<file path="src/rtl/fetch_control_if.sv">
// Fetch-side bus bundle: instruction memory read port plus the IR hand-off to the decoder.
// The master modport is the fetch controller's view.
interface fetch_control_if #(
    parameter int data_size  = 8,
    parameter int instr_size = 16
);
    logic                  mem_rd;
    logic [data_size-1:0]  mem_addr;
    logic                  mem_ack;
    logic [instr_size-1:0] mem_data;
    logic [instr_size-1:0] ir_out;
    logic                  ir_valid;
    logic                  ir_ready;

    modport master (
        output mem_rd, mem_addr, ir_out, ir_valid,
        input  mem_ack, mem_data, ir_ready
    );

    modport slave (
        input  mem_rd, mem_addr, ir_out, ir_valid,
        output mem_ack, mem_data, ir_ready
    );
endinterface

</file>
<file path="src/rtl/fetch_control.sv">
// Instruction fetch sequencer: reads memory at the PC, hands the word to the decoder,
// and steps or redirects the program counter.
//
//   state    | meaning
//   ---------+----------------------------------------------------------
//   S_IDLE   | not fetching, waiting for enable
//   S_REQ    | memory read outstanding at mem_addr == count
//   S_HOLD   | ir_out valid, waiting for the decoder to accept it
//   S_HALTED | halt opcode consumed; only a branch or reset restarts
module fetch_control #(
    parameter int data_size  = 8,
    parameter int instr_size = 16
) (
    input  logic                 clk,
    input  logic                 rst,
    input  logic                 enable,
    input  logic [data_size-1:0] count,
    output logic                 Load_PC,
    output logic                 Inc_PC,
    output logic [data_size-1:0] pc_data,
    input  logic                 br_taken,
    input  logic [data_size-1:0] br_target,
    output logic                 halted,
    fetch_control_if.master      bus
);

    typedef enum logic [1:0] {
        S_IDLE   = 2'd0,
        S_REQ    = 2'd1,
        S_HOLD   = 2'd2,
        S_HALTED = 2'd3
    } state_t;

    state_t                r_state;
    state_t                w_next;
    logic [instr_size-1:0] r_ir;
    logic                  w_fetch_done;
    logic                  w_halt_op;

    assign w_halt_op = (r_ir[instr_size-1 -: 4] == 4'hF);

    always_ff @(posedge clk or negedge rst) begin
        if (!rst) begin
            r_state <= S_IDLE;
            r_ir    <= '0;
        end else begin
            r_state <= w_next;
            if (w_fetch_done) begin
                r_ir <= bus.mem_data;
            end
        end
    end

    always_comb begin
        w_next       = r_state;
        w_fetch_done = 1'b0;
        Inc_PC       = 1'b0;
        bus.mem_rd   = 1'b0;
        bus.ir_valid = 1'b0;
        halted       = 1'b0;

        case (r_state)
            S_IDLE: begin
                if (enable) begin
                    w_next = S_REQ;
                end
            end
            S_REQ: begin
                bus.mem_rd = 1'b1;
                // A coincident branch squashes the returning word and the PC step.
                if (bus.mem_ack && !br_taken) begin
                    w_fetch_done = 1'b1;
                    Inc_PC       = 1'b1;
                    w_next       = S_HOLD;
                end
            end
            S_HOLD: begin
                bus.ir_valid = 1'b1;
                if (bus.ir_ready) begin
                    if (w_halt_op) begin
                        w_next = S_HALTED;
                    end else if (enable) begin
                        w_next = S_REQ;
                    end else begin
                        w_next = S_IDLE;
                    end
                end
            end
            S_HALTED: begin
                halted = 1'b1;
            end
            default: begin
                w_next = S_IDLE;
            end
        endcase

        // Redirect overrides every other transition, including a pending halt.
        if (br_taken) begin
            w_next = enable ? S_REQ : S_IDLE;
        end
    end

    assign Load_PC      = br_taken && rst;
    assign pc_data      = Load_PC ? br_target : '0;
    assign bus.mem_addr = count;
    assign bus.ir_out   = r_ir;

endmodule

</file>
<file path="src/flat_wrapper.sv">
// flat-port wrapper written by rule: the top's interface ports become plain ports
module fetch_control_flat 
#(
    parameter int data_size  = 8,
    parameter int instr_size = 16
)
  (clk, rst, enable, count, Load_PC, Inc_PC, pc_data, br_taken, br_target, halted, bus_mem_rd, bus_mem_addr, bus_ir_out, bus_ir_valid, bus_mem_ack, bus_mem_data, bus_ir_ready);
  fetch_control_if #(.data_size(data_size), .instr_size(instr_size)) bus_i ();
  input  logic clk;
  input  logic rst;
  input  logic enable;
  input  logic [data_size-1:0] count;
  output logic Load_PC;
  output logic Inc_PC;
  output logic [data_size-1:0] pc_data;
  input  logic br_taken;
  input  logic [data_size-1:0] br_target;
  output logic halted;
  output wire logic [$bits(bus_i.mem_rd)-1:0] bus_mem_rd;
  output wire logic [$bits(bus_i.mem_addr)-1:0] bus_mem_addr;
  output wire logic [$bits(bus_i.ir_out)-1:0] bus_ir_out;
  output wire logic [$bits(bus_i.ir_valid)-1:0] bus_ir_valid;
  input wire logic [$bits(bus_i.mem_ack)-1:0] bus_mem_ack;
  input wire logic [$bits(bus_i.mem_data)-1:0] bus_mem_data;
  input wire logic [$bits(bus_i.ir_ready)-1:0] bus_ir_ready;
  assign bus_mem_rd = bus_i.mem_rd;
  assign bus_mem_addr = bus_i.mem_addr;
  assign bus_ir_out = bus_i.ir_out;
  assign bus_ir_valid = bus_i.ir_valid;
  assign bus_i.mem_ack = bus_mem_ack;
  assign bus_i.mem_data = bus_mem_data;
  assign bus_i.ir_ready = bus_ir_ready;
  fetch_control #(.data_size(data_size), .instr_size(instr_size)) u_core (.clk(clk), .rst(rst), .enable(enable), .count(count), .Load_PC(Load_PC), .Inc_PC(Inc_PC), .pc_data(pc_data), .br_taken(br_taken), .br_target(br_target), .halted(halted), .bus(bus_i));
endmodule
</file>
<file path="config.mk">
export PLATFORM = asap7
export DESIGN_NAME = fetch_control_flat
export DESIGN_NICKNAME = d
export VERILOG_FILES = /design/src/rtl/fetch_control_if.sv /design/src/rtl/fetch_control.sv /design/src/flat_wrapper.sv
export SDC_FILE = /design/constraint.sdc
export NUM_CORES = 1
export LEC_CHECK = 0
export BUFFER_PORTS_ARGS = -buffer_cell BUFx2_ASAP7_75t_R
export CAP_MARGIN = 20
export CORE_AREA = 3 3 8.8 9
export CORNER = TC
export DETAILED_ROUTE_END_ITERATION = 10
export DIE_AREA = 0 0 11.8 12
export PLACE_DENSITY = 0.82
export SETUP_SLACK_MARGIN = 20.0
export SLEW_MARGIN = 20
export SYNTH_ARGS = -nofsm -noshare
export SYNTH_HDL_FRONTEND = slang
export SYNTH_SLANG_ARGS = --single-unit
</file>
<file path="constraint.sdc">
# times in ps, capacitances in fF
create_clock -name clk -period 290 [get_ports clk]
set_clock_uncertainty 5 [all_clocks]
set_input_delay 0 -clock clk [delete_from_list [all_inputs] [get_ports clk]]
set_output_delay 0 -clock clk [all_outputs]
set_load 3 [all_outputs]
</file>
==> results of run 1 <==
-- cell type report --
cell class	count	share of cell area
multi-input combinational	54	0.217
tie	18	0.0343
sequential	18	0.298
inverter	20	0.0401
timing repair buffer	109	0.348
tap	42	0.0534
clock buffer	3	0.00954
-- synthesized netlist by cell type (2+ instances only) --
master       count  area (µm²)
AND3x1           8       0.700
AO21x2           9       0.919
AO21x1          10       0.875
DFFASRHQNx1     18        6.82
AOI21x1          2       0.233
INVx1           18       0.787
AND2x2          20        1.75
BUFx6f           2       0.292
BUFx2           10       0.729
-- metal layers --
layer,vias up,track usage,wire length (µm)
M7,-,0,0
M2,700,0.0703,153
M1,534,-,-
M5,0,0.0273,58
M3,118,0.0822,223
M4,39,0.0443,105
M6,0,0,0
-- registers in the layout, summed over array words and instances, names as in the netlist --
name / count
u_core.bus.ir_out: 16
u_core.r_state: 2
-- power groups by stage --
stage	clock network (mW)	logic [mW]	registers, mW
floorplan	0	0.0893	0.0993
global placement	0	0.124	0.100
detailed placement	0	0.125	0.101
CTS	0.0322	0.142	0.0980
global route	0.0339	0.148	0.0994
finish	0.0319	0.141	0.0980
-- repair_timing --
item                                    CTS  global route
setup buffers                             2             0
resized for setup                         0             0
endpoints found under the setup margin    1             0
hold endpoints to repair                 44             0
hold buffers                             49             0
-- worst paths after layout --
| path | start | endpoint | slack (ps) | depth (start not counted) |
|---|---|---|---|---|
| setup / recovery | u_core.r_state[0]$_DFFE_PN0P_ | u_core.bus.ir_out[3]$_DFFE_PN0P_ | 46 | 5 |
| hold / removal | rst | u_core.bus.ir_out[7]$_DFFE_PN0P_ | 0.9 | 3 |
| setup reg to reg | u_core.r_state[0]$_DFFE_PN0P_ | u_core.bus.ir_out[3]$_DFFE_PN0P_ | 46 | 5 |
| hold reg to reg | u_core.bus.ir_out[1]$_DFFE_PN0P_ | u_core.bus.ir_out[1]$_DFFE_PN0P_ | 82 | 3 |
| max in group asynchronous | rst | u_core.r_state[0]$_DFFE_PN0P_ | 249 | 3 |
| min in group clk | bus_mem_data[4] | u_core.bus.ir_out[4]$_DFFE_PN0P_ | 2 | 4 |
-- stage by stage --
| step | power [mW] | cell area, µm² |
|---|---|---|
| finish | 0.271 | 22.9 |
| global route | 0.281 | 22.9 |
| CTS | 0.272 | 22.9 |
| detailed placement | 0.226 | 19.0 |
| global placement | 0.224 | 19.0 |
| floorplan | 0.189 | 14.5 |
-- worst max-delay path, cell delays in order (launching register included) --
cell,delay (ps)
DFFASRHQNx1,79
OR4x2,56
BUFx3,33
AND2x2,27
AO21x1,21
BUFx2,18
-- kinds of logic (layout without fill, tap and decap cells) --
logic type	count (synthesis)	in the layout	synth area share
other cells	1	18	0.00317
compound gates	22	22	0.155
buf+inv	32	132	0.141
simple gates	32	32	0.206
flops	18	18	0.495
==> flow_summary.yaml, run 1 <==
outcome:
  status: "finished, final reports clean"
power_and_ir_drop:
  switching_share: 0.361
  p_per_area_nw_per_um2: 11800
  p_comb_frac: 0.520
  power_frac_clock: 0.118
  pwr-share-seq: 0.362
  internal-power_uw: 173
  p_leak_nw: 16.6
  vdd_ir_drop_max_v: 0.00489
  switchingPower_uw: 97.8
floorplan:
  design.core.area_um2: 32.5
  die_width_um: 11.8
  pin_count: 75
  dieArea_um2: 142
  die_y_um: 12
  fp-row-count: 21
  start_util: 0.425
routing:
  viasPerCell: 5.27
  initialDrtViolationCount: 49
  drc: 0
  via_count: 1391
  antenna_left: 0
  drtPass1Iterations: 2
  wire_per_inst_um: 2.05
  routed_wl_um: 540
global_routing:
  grt_pass1_wl_um: 790
  track_usage: 0.0449
  grt_overflow_total: 0
  grt_max_degree: 19
  grt_pass1_vias: 1417
finish:
  area_delta_synth_final_pct: 66.3
  seqCellArea_um2: 6.82
  multiInputGateArea_um2: 4.99
  drive_gt1_frac: 0.653
  num-fill-cells: 161
  final_common_cell: "BUFx2"
  final_nets: 262
  stdcell_count: 264
  layout_common_cells: "BUFx2 (110), AND2x2 (20), INVx1 (18), DFFASRHQNx1 (18), TIEHIx1 (18)"
  fin_util: 0.707
  antennaDiodeCount: 0
sta:
  tightest_slew_ps: 78.0
  max_freq_mhz: 4100
  report.final.setup_viol: 0
  setup_tns_ps: 0
  holdWs_ps: 0.885
  layout_min_cycle_time_ps: 244
  hold_viol: 0
  timing.final.ws_setup_ps: 46.1
  maxSlewHeadroom: 0.756
  drv_slew: 0
  fin_crit_sh: 0.841
  rsz0062_at_grt: "no"
clock_network:
  clkTransAtPathRegs_ps: 30
  clk_path_buf_depth: 2
  insertion_delay_ps: 44
  htreeDepth: 1
  cts_sinks: 18
  cts_made_buffers: 3
  cts_root_buf: "BUFx2"
  cts_tree: "done"
placed_design:
  port_buffers: 58
  gp_congestion: 0.491
  pre_cts_slack_ps: 35.2
  dp_hpwl_um: 398
  dp.cells: 210
setup_path:
  path_max_fanout: 17
  worstSetupStartpointType: "flip-flop"
  worstPathRequired_ps: 328
  critPathCaptureType: "flip-flop"
  crit_type: "reg2reg"
  cp.arrival_ps: 282
synthesis:
  syn-instance-count: 105
  synth_async_sr_flop_share: 1.00
  ys_seq_elements: 18
  yosysSeqAreaShare: 0.495
  ys.flop_type: "DFFASRHQNx1"
  synth_area_um2: 13.8
  ys.warnings.count: 1
  avgSynthCellArea_um2: 0.131
  synth_cell_type_count: 17
hold_path:
  hold_path_class: "in2async"
run:
  max_cap_violations: 0
(Power assumes the default switching activity.)
==> inputs of run 2 (changes only) <==
--- a/config.mk
+++ b/config.mk
@@ -5,13 +5,14 @@
 export SDC_FILE = /design/constraint.sdc
 export NUM_CORES = 1
 export LEC_CHECK = 0
+export ABC_AREA = 1
 export BUFFER_PORTS_ARGS = -buffer_cell BUFx2_ASAP7_75t_R
 export CAP_MARGIN = 20
-export CORE_AREA = 3 3 8.8 9
+export CORE_AREA = 3 3 9.2 9.4
 export CORNER = TC
 export DETAILED_ROUTE_END_ITERATION = 10
-export DIE_AREA = 0 0 11.8 12
-export PLACE_DENSITY = 0.82
+export DIE_AREA = 0 0 12.2 12.4
+export PLACE_DENSITY = 0.81
 export SETUP_SLACK_MARGIN = 20.0
 export SLEW_MARGIN = 20
 export SYNTH_ARGS = -nofsm -noshare
==> constraint.sdc (replaced) <==
# times in ps, capacitances in fF
create_clock -name clk -period 230 [get_ports clk]
set_clock_uncertainty 5 [all_clocks]
set_input_delay 0 -clock clk [delete_from_list [all_inputs] [get_ports clk]]
set_output_delay 0 -clock clk [all_outputs]
set_load 3 [all_outputs]
==> run 2 against run 1 <==
  * Utilization grew 0.59 points
  * The run now ends with setup timing unresolved
  * Wire length is 6.5% higher
  * Combinational power is 120% higher
  * Clock power grew 80%
  * Setup slack worse by 49 ps
  * Non-clock buffer count increased by 6
==> flow_summary.yaml, run 2 <==
power_and_ir_drop:
  pwr-share-seq: 0.315
  vdd_ir_drop_max_v: 0.00633
  switchingPower_uw: 223
  power_uw: 544
  p_leak_nw: 19.6
  switching_share: 0.410
  p_per_area_nw_per_um2: 20900
  p_comb_frac: 0.579
  power_frac_clock: 0.106
  internal-power_uw: 321
sta:
  fin_crit_sh: 1.01
  max_freq_mhz: 4300
  report.final.setup_viol: 8
  maxSlewHeadroom: 0.753
  hold_viol: 0
  drv_slew: 0
  timing.final.ws_setup_ps: -2.40
  tightest_slew_ps: 79.0
  rsz0062_at_grt: "yes"
  setup_tns_ps: -8.43
  layout_min_cycle_time_ps: 232
run:
  max_cap_violations: 0
routing:
  wire_per_inst_um: 1.98
  drc: 0
  drtPass1Iterations: 2
  initialDrtViolationCount: 47
  antenna_left: 0
  via_count: 1588
  routed_wl_um: 575
  viasPerCell: 5.48
global_routing:
  grt_overflow_total: 0
  grt_use_m2: 0.0771
  grt_pass1_vias: 1553
  grt_max_degree: 19
  grt_use_m4: 0.0594
  busiest_layer: "M2"
  track_usage: 0.0458
  use_m3: 0.0671
  grt_pass1_wl_um: 847
outcome:
  violations: "setup timing"
  status: "complete, but fails checks"
placed_design:
  pre_cts_slack_ps: 1.98
  dp_hpwl_um: 400
  place_area_um2: 21.4
  gp_congestion: 0.539
  port_buffers: 58
  dp.cells: 234
finish:
  stdcell_count: 290
  area_delta_synth_final_pct: 59.0
  final_area_um2: 26.1
  drive_gt1_frac: 0.561
  largest_register_ffs: 16
  final_common_cell: "BUFx2"
  layout_common_cells: "BUFx2 (105), AND3x1 (24), INVx1 (21), DFFASRHQNx1 (18), TIEHIx1 (18)"
  num-fill-cells: 201
  antennaDiodeCount: 0
  final_nets: 285
setup_path:
  path_max_fanout: 3
  critPathCaptureType: "primary output"
  worstPathRequired_ps: 225
  worstSetupStartpointType: "flip-flop"
  cp.arrival_ps: 227
  crit_type: "reg2out"
  r2r_setup_slack_ps: -1
synthesis:
  yosysTopAreaCell: "DFFASRHQNx1"
  yosys-top-cells-count: "AND3x1 (25), INVx1 (23), DFFASRHQNx1 (18)"
  ys.flop_type: "DFFASRHQNx1"
  avgSynthCellArea_um2: 0.130
  synth_area_um2: 16.4
  synth_top_cell_area_share: 0.416
  synth_area_leaders: "DFFASRHQNx1 (42%), AND3x1 (13%), AO21x2 (6.2%)"
  ys.warnings.count: 1
  synth_async_sr_flop_share: 1.00
  synth_most_common_cell: "AND3x1"
  yosysSeqAreaShare: 0.416
  synth_cell_type_count: 20
  ys_seq_elements: 18
  syn-instance-count: 126
hold_path:
  hold_path_class: "in2reg"
clock_network:
  cts_root_buf: "BUFx2"
  insertion_delay_ps: 45
  clkTransAtPathRegs_ps: 33
  cts_sinks: 18
  cts_tree: "done"
  cts_made_buffers: 3
  htreeDepth: 1
  clk_path_buf_depth: 2
floorplan:
  start_util: 0.448
  dieArea_um2: 151
  fp-row-count: 22
  die_y_um: 12.4
  pin_count: 75
  die_width_um: 12.2
  design.core.area_um2: 36.6
-- run 2: cell types whose count changed after synthesis, sizes merged, moves of 3 or more --
cell,previous run,this run
AND2,20,1
BUF,12,16
NAND2,0,7
AND3,8,25
INV,20,24
NOR2,1,6
OAI21,0,5
AO21,19,16
-- run 2: worst paths after layout --
| check | from | endpoint | cells after the start |
|---|---|---|---|
| max | u_core.r_state[0]$_DFFE_PN0P_ | Inc_PC | 6 |
| min | enable | u_core.r_state[0]$_DFFE_PN0P_ | 5 |
| max reg2reg | u_core.r_state[0]$_DFFE_PN0P_ | u_core.bus.ir_out[7]$_DFFE_PN0P_ | 6 |
| min reg2reg | u_core.bus.ir_out[1]$_DFFE_PN0P_ | u_core.bus.ir_out[1]$_DFFE_PN0P_ | 2 |
| max in group asynchronous | rst | u_core.r_state[0]$_DFFE_PN0P_ | 3 |
| min in group asynchronous | rst | u_core.bus.ir_out[6]$_DFFE_PN0P_ | 3 |
-- run 2: power groups by stage --
| stage | Sequential, mW | Clock [mW] | Combinational (mW) |
|---|---|---|---|
| floorplan | 0.168 | 0 | 0.210 |
| global placement | 0.174 | 0 | 0.273 |
| detailed placement | 0.175 | 0 | 0.274 |
| CTS | 0.172 | 0.0570 | 0.300 |
| global route | 0.174 | 0.0616 | 0.333 |
| finish | 0.172 | 0.0575 | 0.315 |
-- run 2: critical path, stage by stage, from the launching register on --
cell and delay, ps:
DFFASRHQNx1 86, INVx8 12, NAND2x2 15, NOR2x2 19
NAND2x2 19, INVx2 11, BUFx6f 19
-- run 2: what timing repair did --
item	in CTS	in global routing
pin swaps	1	2
hold buffers	46	1
resized for setup	4	8
setup endpoints to repair	22	22
setup buffers	3	2
hold endpoints to repair	44	1
-- run 2: final cells by class --
cell class / count / area [µm²] / share of cell area
tie: 18 / 0.787 / 0.0302
multi-input combinational: 67 / 6.74 / 0.259
inverter: 24 / 1.20 / 0.0459
clock buffer: 4 / 0.394 / 0.0151
tap: 44 / 1.28 / 0.0492
timing repair buffer: 115 / 8.84 / 0.339
sequential: 18 / 6.82 / 0.262
-- run 2: per-stage QoR --
stage / utilization / hold WS, ps
after floorplan: - / -26.2
after global placement: 0.586 / -4.94
after detailed placement: 0.586 / -4.94
after CTS: 0.699 / 0.0545
after global routing: 0.713 / 0.346
final: 0.713 / 2.41
-- run 2: routing by layer --
layer	share of wire	wire, µm
M7	0	0
M6	0	0
M5	0.10	60
M4	0.26	147
M3	0.34	197
M2	0.30	170
-- run 2: kinds of logic after synthesis --
family	count (synthesis)	synth area share
other	1	0.00267
AO/OA/AOI/OAI	25	0.158
AND/OR/NAND/NOR	42	0.248
flip-flops	18	0.416
buffers and inverters	40	0.174
==> inputs of run 3 (changes only) <==
--- a/config.mk
+++ b/config.mk
@@ -14,6 +14,8 @@
 export DIE_AREA = 0 0 12.2 12.4
 export PLACE_DENSITY = 0.81
 export SETUP_SLACK_MARGIN = 20.0
+export SKIP_CTS_REPAIR_TIMING = 1
+export SKIP_LAST_GASP = 1
 export SLEW_MARGIN = 20
 export SYNTH_ARGS = -nofsm -noshare
 export SYNTH_HDL_FRONTEND = slang
==> run 3 against run 2 <==
  * The run still ends with setup timing unresolved
  * First-iteration DRC count is 53% higher
  * Clock-buffer cell count stayed put
  * Highest routed layer unchanged
  * Cell area rose by 3.3%
  * Critical path type unchanged
  * Wire length down 0.52%
  * Fmax fell by 2.3%
  * Clock power shrank 0.9%
  * Flip-flop and latch count is the same
  * Non-clock buffer count is 7 higher
  * Utilization grew 2.4 points
  * Setup slack lost 5.5 ps
  * Die area unchanged
  * Hold slack improved by 0.23 ps
==> flow_summary.yaml, run 3 (same netlist as run 2, synthesis figures left out) <==
sta:
  setup_tns_ps: -80.9
  tightest_slew_ps: 78.7
  max_freq_mhz: 4200
  layout_min_cycle_time_ps: 238
  hold_viol: 0
  timing.final.ws_setup_ps: -7.93
  drv_slew: 0
  fin_crit_sh: 1.03
  report.final.setup_viol: 16
  rsz0062_at_grt: "yes"
  maxSlewHeadroom: 0.754
global_routing:
  grt_pass1_wl_um: 697
  grt_overflow_total: 0
  grt_max_degree: 28
  grt_pass1_vias: 1273
  track_usage: 0.0373
clock_network:
  insertion_delay_ps: 45
  cts_sinks: 18
  cts_tree: "done"
  clk_path_buf_depth: 2
  htreeDepth: 1
  cts_made_buffers: 3
  cts_root_buf: "BUFx2"
  clkTransAtPathRegs_ps: 32
power_and_ir_drop:
  p_leak_nw: 21.0
  vdd_ir_drop_max_v: 0.00625
  power_uw: 562
  p_per_area_nw_per_um2: 20900
setup_path:
  crit_type: "reg2out"
  cp_common_cell: "NAND2x2"
  crit_slowest_cell: "DFFASRHQNx1"
  critPathMaxStageDelay_ps: 85
  worstSetupStartpointType: "flip-flop"
  worstPathRequired_ps: 225
  cp.arrival_ps: 233
  path_cells: "INVx8 -> NAND2x2 -> NOR2x2 -> NAND2x2 -> INVx2 -> BUFx6f"
  path_max_fanout: 5
  critPathCaptureType: "primary output"
floorplan:
  fp-row-count: 22
  dieArea_um2: 151
  pin_count: 75
  die_y_um: 12.4
  start_util: 0.448
  die_width_um: 12.2
  design.core.area_um2: 36.6
finish:
  final_area_um2: 26.9
  layout_common_cells: "BUFx2 (104), AND3x1 (24), INVx1 (20), DFFASRHQNx1 (18), TIEHIx1 (18)"
  area_delta_synth_final_pct: 64.2
  drive_gt1_frac: 0.577
  largest_register_ffs: 16
  final_common_cell: "BUFx2"
  num-fill-cells: 191
  antennaDiodeCount: 0
  final_nets: 292
routing:
  antenna_left: 0
  drc: 0
  wire_per_inst_um: 1.93
  drtPass1Iterations: 2
  viasPerCell: 5.34
  via_count: 1585
  routed-wl-m3_um: 197
  wl_m4_um: 143
  m2_length_um: 179
  initialDrtViolationCount: 72
  routed_wl_um: 572
run:
  max_cap_violations: 0
placed_design:
  gp_congestion: 0.539
  place_area_um2: 21.4
  dp_hpwl_um: 400
  port_buffers: 58
outcome:
  violations: "setup timing"
  status: "complete, but fails checks"
hold_path:
  hold_path_class: "in2reg"
-- run 3: cell types whose count changed in the layout (fill, tap and decap cells not counted), sizes merged --
cell  before  now
BUF      119  126
-- run 3: where the power goes --
part	switching, mW	internal, mW	total (mW)
registers	0.0232	0.149	0.172
logic	0.173	0.160	0.334
clock network	0.0290	0.0280	0.0570
total	0.226	0.337	0.562
-- run 3: layer usage --
metal,share of wire,track usage,vias up
M1,-,-,625
M2,0.31,0.0694,779
M3,0.34,0.0525,146
M4,0.25,0.0492,35
M5,0.089,0.0178,0
M6,0,0,0
M7,0,0,-
-- run 3: cell type report --
| class | count | area [µm²] | share of cell area |
|---|---|---|---|
| tap | 44 | 1.28 | 0.0477 |
| timing repair buffer | 122 | 9.58 | 0.356 |
| inverter | 24 | 1.21 | 0.0450 |
| tie | 18 | 0.787 | 0.0293 |
| clock buffer | 4 | 0.394 | 0.0146 |
| multi-input combinational | 67 | 6.84 | 0.254 |
| sequential | 18 | 6.82 | 0.254 |
-- run 3: worst paths after layout --
kind                                                  start                                end  slack (ps)  cells past startpoint
max                           u_core.r_state[0]$_DFFE_PN0P_                             Inc_PC          -8                      6
min                                                  enable      u_core.r_state[0]$_DFFE_PN0P_           3                      5
max reg2reg                   u_core.r_state[0]$_DFFE_PN0P_  u_core.bus.ir_out[13]$_DFFE_PN0P_          -8                      7
min reg2reg                u_core.bus.ir_out[1]$_DFFE_PN0P_   u_core.bus.ir_out[1]$_DFFE_PN0P_          64                      2
max in group asynchronous                               rst   u_core.bus.ir_out[1]$_DFFE_PN0P_         189                      3
min in group asynchronous                               rst   u_core.bus.ir_out[6]$_DFFE_PN0P_           4                      3
-- run 3: critical path, delay by kind of cell (launching register included) --
kind,cells,cell delay (ps)
buffers and inverters,3,44
and+or+nand+nor,3,56
DFF,1,85
-- run 3: through the flow --
stage          utilization  setup WS [ps]  hold WS [ps]  instances
2_1_floorplan            -           1.72         -26.2        143
3_3_place_gp         0.586           4.51         -4.94        234
3_5_place_dp         0.586           1.98         -4.94        234
4_1_cts              0.597          -42.0         -40.1        238
5_1_grt              0.736          -18.9          1.00        297
6_report             0.736          -7.93          2.64        297
